## config.mk

```make
export PLATFORM = asap7
export DESIGN_NAME = l2_arbiter_rr
export DESIGN_NICKNAME = d
export VERILOG_FILES = /design/src/rtl/l2_arbiter_rr.sv
export SDC_FILE = /design/constraint.sdc
export NUM_CORES = 1
export LEC_CHECK = 0
export ABC_AREA = 1
export BUFFER_PORTS_ARGS = -buffer_cell BUFx2_ASAP7_75t_R
export CORE_AREA = 1 1 23 23.2
export CORNER = TC
export DETAILED_ROUTE_END_ITERATION = 8
export DIE_AREA = 0 0 24 24.2
export HOLD_SLACK_MARGIN = 10.0
export PLACE_DENSITY_LB_ADDON = 0.1
export SYNTH_ARGS = -nofsm -noshare
export SYNTH_HDL_FRONTEND = slang
export SYNTH_SLANG_ARGS = --single-unit
```

## constraint.sdc

```tcl
# times in ps, capacitances in fF
create_clock -name clk -period 458 [get_ports clk]
set_input_delay 91.6 -clock clk [delete_from_list [all_inputs] [get_ports clk]]
set_output_delay 91.6 -clock clk [all_outputs]
set_load 10 [all_outputs]
```

## src/rtl/l2_arbiter_rr.sv

```systemverilog
`default_nettype none
// ============================================================================
// Module   : l2_arbiter_rr
// Purpose  : Arbitrates NUM_PORTS L1 requesters onto the single shared L2
//            port. Round-robin or fixed-priority selection; the winner is
//            registered and holds the L2 port until l2_resp completes its
//            transaction.
// Ports    : clk, rst_n           clock, synchronous active-low reset
//            req_read/req_write   per-port request strobes
//            req_addr/req_wdata   packed per-port address / write line
//            resp                 one-hot completion to the granted port
//            rdata                L2 read line pass-through
//            l2_address/l2_wdata  forwarded from the granted port
//            l2_read/l2_write     forwarded strobes (write wins over read)
//            l2_rdata/l2_resp     L2 return path
//            busy                 transaction in progress
//            grant_idx            currently granted port
// Revision : 1.0 - initial release
// ============================================================================
module l2_arbiter_rr #(
    parameter int NUM_PORTS = 2,
    parameter int ADDR_W    = 16,
    parameter int LINE_W    = 128,
    parameter int RR_MODE   = 1,
    localparam int IDX_W    = (NUM_PORTS > 2) ? $clog2(NUM_PORTS) : 1
) (
    input  logic                        clk,
    input  logic                        rst_n,
    input  logic [NUM_PORTS-1:0]        req_read,
    input  logic [NUM_PORTS-1:0]        req_write,
    input  logic [NUM_PORTS*ADDR_W-1:0] req_addr,
    input  logic [NUM_PORTS*LINE_W-1:0] req_wdata,
    output logic [NUM_PORTS-1:0]        resp,
    output logic [LINE_W-1:0]           rdata,
    output logic [ADDR_W-1:0]           l2_address,
    output logic [LINE_W-1:0]           l2_wdata,
    output logic                        l2_read,
    output logic                        l2_write,
    input  logic [LINE_W-1:0]           l2_rdata,
    input  logic                        l2_resp,
    output logic                        busy,
    output logic [IDX_W-1:0]            grant_idx
);

    typedef enum logic [0:0] {
        ST_IDLE = 1'b0,
        ST_BUSY = 1'b1
    } state_t;

    state_t             state_q;
    logic [IDX_W-1:0]   grant_q;
    logic [IDX_W-1:0]   grant_d;
    logic [IDX_W-1:0]   rr_ptr_q;
    logic [IDX_W-1:0]   rr_ptr_d;

    logic [NUM_PORTS-1:0] w_req;
    logic                 w_any_req;
    logic                 w_found;
    logic [IDX_W:0]       w_sum;
    logic [IDX_W-1:0]     w_cand;

    logic                 w_sel_read;
    logic                 w_sel_write;
    logic [ADDR_W-1:0]    w_sel_addr;
    logic [LINE_W-1:0]    w_sel_wdata;

    assign w_req     = req_read | req_write;
    assign w_any_req = |w_req;

    // Winner selection. Candidates are visited in priority order: from
    // rr_ptr upward with wrap in round-robin mode, from port 0 otherwise.
    // The first requesting candidate wins.
    always_comb begin
        grant_d = '0;
        w_found = 1'b0;
        w_sum   = '0;
        w_cand  = '0;
        for (int k = 0; k < NUM_PORTS; k++) begin
            if (RR_MODE != 0) begin
                w_sum = {1'b0, rr_ptr_q} + (IDX_W+1)'(k);
                if (w_sum >= (IDX_W+1)'(NUM_PORTS)) begin
                    w_sum = w_sum - (IDX_W+1)'(NUM_PORTS);
                end
                w_cand = w_sum[IDX_W-1:0];
            end else begin
                w_cand = IDX_W'(k);
            end
            if (!w_found && w_req[w_cand]) begin
                w_found = 1'b1;
                grant_d = w_cand;
            end
        end
    end

    // Next round-robin pointer: the port just after the one being released.
    always_comb begin
        rr_ptr_d = rr_ptr_q;
        if (RR_MODE != 0) begin
            if (grant_q == IDX_W'(NUM_PORTS - 1)) begin
                rr_ptr_d = '0;
            end else begin
                rr_ptr_d = grant_q + IDX_W'(1);
            end
        end
    end

    // Live inputs of the granted port; other ports are locked out.
    always_comb begin
        w_sel_read  = 1'b0;
        w_sel_write = 1'b0;
        w_sel_addr  = '0;
        w_sel_wdata = '0;
        for (int i = 0; i < NUM_PORTS; i++) begin
            if (grant_q == IDX_W'(i)) begin
                w_sel_read  = req_read[i];
                w_sel_write = req_write[i];
                w_sel_addr  = req_addr[i*ADDR_W +: ADDR_W];
                w_sel_wdata = req_wdata[i*LINE_W +: LINE_W];
            end
        end
    end

    always_ff @(posedge clk) begin
        if (!rst_n) begin
            state_q  <= ST_IDLE;
            grant_q  <= '0;
            rr_ptr_q <= '0;
        end else begin
            case (state_q)
                ST_IDLE: begin
                    if (w_any_req) begin
                        grant_q <= grant_d;
                        state_q <= ST_BUSY;
                    end
                end
                ST_BUSY: begin
                    if (l2_resp) begin
                        state_q  <= ST_IDLE;
                        rr_ptr_q <= rr_ptr_d;
                    end
                end
                default: state_q <= ST_IDLE;
            endcase
        end
    end

    assign busy       = (state_q == ST_BUSY);
    assign grant_idx  = grant_q;
    assign rdata      = l2_rdata;
    assign l2_address = w_sel_addr;
    assign l2_wdata   = w_sel_wdata;
    // A port asserting both strobes is treated as a write.
    assign l2_write   = busy & w_sel_write;
    assign l2_read    = busy & w_sel_read & ~w_sel_write;

    always_comb begin
        resp = '0;
        for (int i = 0; i < NUM_PORTS; i++) begin
            resp[i] = busy & l2_resp & (grant_q == IDX_W'(i));
        end
    end

endmodule
`default_nettype wire

```

==> insert_results.sql, run 1 <==
INSERT INTO impl_metrics (metric_group, metric, value, unit) VALUES
('cts', 'cts.hold.buffers_added', '0', ''),
('global_routing', 'grt-ovfl-total', '0', ''),
('synth', 'syn-instance-count', '475', ''),
('synth', 'synth-seq-area-share', '2.06', '%'),
('timing', 'final.setup_skew', '0.457', 'ps'),
('critical_path', 'cp.arrival', '342', 'ps'),
('global_routing', 'number_of_global_route_vias_before_repair', '5290', ''),
('route', 'detail-route-antenna-nets', '0', ''),
('critical_path', 'timing.rr.start', 'grant_idx', ''),
('placement', 'placed_cells', '928', ''),
('synth', 'synthesis.area_per_instance', '0.0893', 'um2'),
('worst_hold_path', 'hold_path.class', 'register to register', ''),
('route', 'drt-wirelength-per-cell', '2.76', 'um'),
('timing', 'report.final.setup_viol', '0', ''),
('cts', 'cts_post_setup_buffers_inserted', '0', ''),
('floorplanning', 'die_width', '24', 'um'),
('cells_and_area', 'layout.cells.most_common_list', 'BUFx2 (445), AND2x2 (148), AO21x1 (105)', ''),
('cts', 'cts.sink_count', '3', ''),
('route', 'postRouteWirelength', '2.57', 'mm'),
('cts', 'clock_latency', '41', 'ps'),
('cts', 'root_buffer', 'BUFx8', ''),
('floorplanning', 'floorplan.die.height', '24.2', 'um'),
('power_and_ir_drop', 'power_leakage', '57.5', 'nW'),
('placement', 'globalplace.congestion', '0.570', ''),
('global_routing', 'globalRouteTotalUtil', '5.01', '%'),
('critical_path', 'timing.setup.critical_path_class', 'register to primary output', ''),
('synth', 'post_synth_num_cell_types', '20', ''),
('timing', 'drv_slew', '0', ''),
('critical_path', 'worst_ep_required_time', '366', 'ps'),
('cells_and_area', 'final_layout_size_suffix_gt1_share', '84.3', '%'),
('critical_path', 'endpoint_kind', 'primary output', ''),
('cells_and_area', 'area_delta_synth_final', '59.3', '%'),
('timing', 'tmin_final', '433', 'ps'),
('cts', 'tritoncts_clock_tree', 'done', ''),
('route', 'vias', '5303', ''),
('critical_path', 'crit_path_end', 'l2_wdata[85]', ''),
('critical_path', 'regToRegEndpoint', 'rr_ptr_q', ''),
('cts', 'cts_resized', '0', ''),
('synth', 'synth_seq_cells', '3', ''),
('floorplanning', 'die_area', '581', 'um2'),
('timing', 'final_min_period_over_clock_period', '94.6', '%'),
('floorplanning', 'core-area', '479', 'um2'),
('cells_and_area', 'fillCellCount', '2141', ''),
('critical_path', 'timing.critical_path.fanout_max', '47', ''),
('placement', 'detailed_place_hpwl', '2.28', 'mm'),
('floorplanning', 'std_cell_rows', '81', ''),
('floorplanning', 'initial_core_util', '8.85', '%'),
('synth', 'syn-num-nets', '898', ''),
('global_routing', 'grt_first_pass_wirelength', '3.51', 'mm'),
('critical_path', 'critical_path.startpoint', 'grant_idx', ''),
('power_and_ir_drop', 'max-vdd-ir-drop', '0.828', 'mV'),
('cts', 'clock_path_buffers', '2', ''),
('run_status', 'status', 'complete, no violations', ''),
('critical_path', 'cp-start-kind', 'register', ''),
('global_routing', 'grt_start_max_net_pins', '59', ''),
('cts', 'htree_levels', '1', ''),
('cells_and_area', 'n_antenna_cell', '0', ''),
('synth', 'synthesis.yosys.warnings', '1', ''),
('cells_and_area', 'mostFrequentLayoutCell', 'BUFx2', ''),
('timing', 'totalNegativeSetupSlack', '0', 'ps'),
('power_and_ir_drop', 'power_per_unit_of_standard_cell_area', '5100', 'nW/um2'),
('job', 'timing.max_cap.violations', '0', ''),
('cells_and_area', 'instances_no_fill', '932', ''),
('floorplanning', 'io_pins', '701', ''),
('timing', 'max_freq', '2310', 'MHz'),
('synth', 'post_synth_instance_area', '42.4', 'um2'),
('critical_path', 'r2r_slack', '219', 'ps'),
('route', 'post_drt_via_cell_ratio', '5.69', ''),
('placement', 'portBuffers', '444', ''),
('timing', 'max_slew_margin', '58.9', '%'),
('route', 'first_iter_violations', '53', ''),
('critical_path', 'worstRegToRegCells', '3', ''),
('route', 'drcViolationCount', '0', ''),
('timing', 'unrepaired_setup_endpoints_after_global_routing', 'no', ''),
('cells_and_area', 'finalNetCount', '1194', ''),
('cts', 'worst_setup_hold_path_clk_slew', '9', 'ps'),
('timing', 'final_count_of_hold_timing_violations', '0', ''),
('route', 'detail_route.first_pass.iterations', '3', ''),
('cts', 'numCtsBuffers', '3', ''),
('timing', 'tightestPinTransition', '131', 'ps');
where the power goes:
group / switching (W) / internal [W]
Combinational: 0.000188 / 0.000117
Clock: 0.00000516 / 0.0000241
Sequential: 0.00000128 / 0.00000861
layout make-up:
| type | instances | area [um2] | share of cell area [%] |
|---|---|---|---|
| repair buffers | 451 | 33.3 | 49.2 |
| flip-flops and latches | 3 | 0.904 | 1.34 |
| inverters | 5 | 0.277 | 0.410 |
| well taps | 162 | 4.72 | 6.99 |
| multi-input cells | 307 | 27.8 | 41.1 |
| clock buffers | 4 | 0.598 | 0.885 |
flip-flops by register name, summed over array words and instances, names as in the netlist:
signal     flops
rr_ptr_q       1
grant_idx      1
busy           1
critical path, cell delays in order, from the launching register on:
cell,delay [ps]
DFFHQNx3,95
INVx4,58
BUFx6f,49
AO21x2,28
BUFx2,37
metrics by stage:
stage	hold slack, ps	worst slack, ps	total power, W	util, %	area [um2]
3_5_place_dp	72.1	71.0	0.000319	14.0	67.0
6_report	69.9	24.6	0.000345	14.1	67.6
4_1_cts	71.0	27.6	0.000349	14.1	67.6
2_1_floorplan	66.4	160	0.000318	-	42.4
3_3_place_gp	73.3	73.1	0.000321	14.0	67.0
5_1_grt	71.7	1.82	0.000357	14.1	67.6
how the worst min path moves through the flow:
stage | to | slack [ps] | cells past startpoint | from
floorplan | grant_idx | 66 | 3 | rr_ptr_q
global route | rr_ptr_q | 72 | 2 | rst_n
finish | grant_idx | 70 | 3 | rr_ptr_q
global placement | grant_idx | 73 | 3 | rr_ptr_q
CTS | rr_ptr_q | 71 | 2 | rst_n
detailed placement | grant_idx | 72 | 3 | rr_ptr_q
cell usage after synthesis (all sizes together):
cell    count  area (um2)
AOI211      1       0.175
BUF       160        13.5
NOR2        3       0.262
OAI21       2       0.233
DFFHQN      3       0.875
AND2      149        13.1
AND3        2       0.190
INV         5       0.277
NAND2       1      0.0875
AO21      146        13.4
AOI21       2       0.233
NOR3        1       0.160
cells by family after synthesis:
logic type / Yosys count / synth area share, %
DFF: 3 / 2.06
and+or+nand+nor: 156 / 32.5
buffers and inverters: 165 / 32.4
AOI/OAI and AO/OA: 151 / 33.0
metal layers:
layer  up-vias  GRT usage, %  wire length (um)
M7           -             0                 0
M4         390          4.59               483
M6           0          1.51                74
M3         602          7.47               832
M5          92          4.18               411
M1        2004             -                 -
M2        2215          8.32               766
(Power assumes the default switching activity.)
==> run 2: changes to the inputs <==
--- a/config.mk
+++ b/config.mk
@@ -7,12 +7,13 @@
 export LEC_CHECK = 0
 export ABC_AREA = 1
 export BUFFER_PORTS_ARGS = -buffer_cell BUFx2_ASAP7_75t_R
+export CAP_MARGIN = 20
 export CORE_AREA = 1 1 23 23.2
 export CORNER = TC
 export DETAILED_ROUTE_END_ITERATION = 8
 export DIE_AREA = 0 0 24 24.2
 export HOLD_SLACK_MARGIN = 10.0
-export PLACE_DENSITY_LB_ADDON = 0.1
+export PLACE_DENSITY_LB_ADDON = 0.15
 export SYNTH_ARGS = -nofsm -noshare
 export SYNTH_HDL_FRONTEND = slang
 export SYNTH_SLANG_ARGS = --single-unit
==> run 2 against run 1 <==
Against the previous run:
- clock power shrank 1%
- critical endpoint is now l2_wdata[53]
- largest power group unchanged
- flip-flop and latch count did not move
- combinational power is essentially flat
- sequential power is 2.3% lower
==> insert_results.sql, run 2 (synthesized netlist as in run 1, its figures left out) <==
INSERT INTO impl_metrics (metric_group, metric, value, unit) VALUES
('run_status', 'status', 'complete, no violations', ''),
('timing', 'report.final.setup_viol', '0', ''),
('global_routing', 'number_of_global_route_vias_before_repair', '5251', ''),
('power_and_ir_drop', 'net-switching-power', '0.000195', 'W'),
('route', 'detail_route.first_pass.iterations', '3', ''),
('power_and_ir_drop', 'seq_power_share', '2.8', '%'),
('power_and_ir_drop', 'power_per_unit_of_standard_cell_area', '5110', 'nW/um2'),
('timing', 'drv_slew', '0', ''),
('job', 'timing.max_cap.violations', '0', ''),
('cells_and_area', 'fin_area', '67.5', 'um2'),
('critical_path', 'cp.arrival', '331', 'ps'),
('cells_and_area', 'instances_no_fill', '930', ''),
('cells_and_area', 'area_delta_synth_final', '59.0', '%'),
('global_routing', 'globalRouteTotalUtil', '4.59', '%'),
('cts', 'clock_path_buffers', '2', ''),
('floorplanning', 'floorplan.die.height', '24.2', 'um'),
('critical_path', 'critical_path.cell_chain', 'INVx4 > BUFx10 > AO21x2 > BUFx2', ''),
('critical_path', 'cp-start-kind', 'register', ''),
('placement', 'globalplace.congestion', '0.548', ''),
('route', 'post_drt_via_cell_ratio', '5.69', ''),
('critical_path', 'timing.setup.critical_path_class', 'register to primary output', ''),
('cts', 'clock_latency', '40', 'ps'),
('global_routing', 'top_usage_layer', 'M2', ''),
('global_routing', 'grt_start_max_net_pins', '75', ''),
('placement', 'placement.cell_area', '66.9', 'um2'),
('cts', 'tritoncts_clock_tree', 'done', ''),
('critical_path', 'endpoint_kind', 'primary output', ''),
('global_routing', 'grtUsagem3', '6.76', '%'),
('timing', 'final.setup_skew', '0.300', 'ps'),
('power_and_ir_drop', 'internal-power', '0.000150', 'W'),
('cts', 'worst_setup_hold_path_clk_slew', '9', 'ps'),
('global_routing', 'm4_global_route_usage', '3.73', '%'),
('power_and_ir_drop', 'power_leakage', '57.3', 'nW'),
('route', 'first_iter_violations', '47', ''),
('timing', 'max_slew_margin', '53.9', '%'),
('power_and_ir_drop', 'power.clock.fraction', '8.4', '%'),
('cells_and_area', 'layout.cells.most_common_list', 'BUFx2 (445), AND2x2 (148), AO21x1 (105)', ''),
('timing', 'final_count_of_hold_timing_violations', '0', ''),
('floorplanning', 'die_width', '24', 'um'),
('placement', 'detailed_place_hpwl', '2.11', 'mm'),
('placement', 'placed_cells', '926', ''),
('cells_and_area', 'final_layout_size_suffix_gt1_share', '84.2', '%'),
('worst_hold_path', 'hold_path.class', 'register to register', ''),
('critical_path', 'timing.critical_path.fanout_max', '55', ''),
('cells_and_area', 'final_core_util', '14.1', '%'),
('route', 'drt-wirelength-per-cell', '2.55', 'um'),
('global_routing', 'grt_use_m2', '8.47', '%'),
('floorplanning', 'std_cell_rows', '81', ''),
('floorplanning', 'die_area', '581', 'um2'),
('timing', 'final_min_period_over_clock_period', '92.2', '%'),
('power_and_ir_drop', 'swShare', '56.5', '%'),
('floorplanning', 'initial_core_util', '8.85', '%'),
('timing', 'totalNegativeSetupSlack', '0', 'ps'),
('global_routing', 'grt_first_pass_wirelength', '3.28', 'mm'),
('cells_and_area', 'mostFrequentLayoutCell', 'BUFx2', ''),
('route', 'postRouteWirelength', '2.37', 'mm'),
('cts', 'cts_post_setup_buffers_inserted', '0', ''),
('route', 'drcViolationCount', '0', ''),
('floorplanning', 'io_pins', '701', ''),
('placement', 'portBuffers', '444', ''),
('cts', 'cts.hold.buffers_added', '0', ''),
('power_and_ir_drop', 'power', '0.000345', 'W'),
('critical_path', 'timing.critical_path.slowest_stage_cell', 'DFFHQNx3', ''),
('cts', 'numCtsBuffers', '3', ''),
('global_routing', 'grt-ovfl-total', '0', ''),
('floorplanning', 'core-area', '479', 'um2'),
('timing', 'tightestPinTransition', '147', 'ps'),
('critical_path', 'worst_ep_required_time', '366', 'ps'),
('power_and_ir_drop', 'max-vdd-ir-drop', '1.01', 'mV'),
('timing', 'unrepaired_setup_endpoints_after_global_routing', 'no', ''),
('power_and_ir_drop', 'combinational_fraction_of_design_power', '88.8', '%'),
('cts', 'cts.sink_count', '3', ''),
('timing', 'tmin_final', '422', 'ps'),
('cts', 'htree_levels', '1', ''),
('route', 'vias', '5291', ''),
('timing', 'max_freq', '2370', 'MHz'),
('route', 'detail-route-antenna-nets', '0', ''),
('cells_and_area', 'finalNetCount', '1192', ''),
('cts', 'root_buffer', 'BUFx8', ''),
('cts', 'cts_resized', '0', ''),
('critical_path', 'slowest_delay', '90', 'ps'),
('cells_and_area', 'n_antenna_cell', '0', '');
[run 2: final timing paths]
kind	depth (start not counted)	startpoint	slack, ps	endpoint
setup / recovery	4	grant_idx	36	l2_wdata[53]
hold / removal	3	rr_ptr_q	69	grant_idx
setup reg to reg	3	grant_idx	240	rr_ptr_q
hold reg to reg	3	rr_ptr_q	69	grant_idx
[run 2: layout make-up]
type                            count  area (um2)
Multi-Input combinational cell    307        27.8
Sequential cell                     3       0.904
Timing Repair Buffer              449        33.2
Clock buffer                        4       0.598
Fill cell                        2088         412
Inverter                            5       0.277
Tap cell                          162        4.72
[run 2: worst max-delay path: cells and delay by family (launching register included)]
family          cells  cell delay, ps
compound gates      1              31
flops               1              90
buf+inv             3             136
[run 2: layer usage]
layer  routed length, um  part of all wire, %
M7                     0                    0
M6                    97                  4.1
M5                   320                   14
M4                   422                   18
M3                   773                   33
M2                   753                   32
[run 2: power by group through the flow]
stage / combinational (W) / sequential (W) / clock, W
3_5_place_dp: 0.000309 / 0.00000983 / 0
3_3_place_gp: 0.000311 / 0.00000980 / 0
6_report: 0.000306 / 0.00000966 / 0.0000289
4_1_cts: 0.000309 / 0.00000968 / 0.0000294
2_1_floorplan: 0.000308 / 0.00000937 / 0
5_1_grt: 0.000316 / 0.00000977 / 0.0000298
[run 2: per-stage QoR]
step                hold slack, ps  setup WS, ps
finish                        69.2          35.9
global route                  71.6          26.5
CTS                           70.9          45.7
detailed placement            71.4          90.0
global placement              72.6          89.6
floorplan                     66.4           160
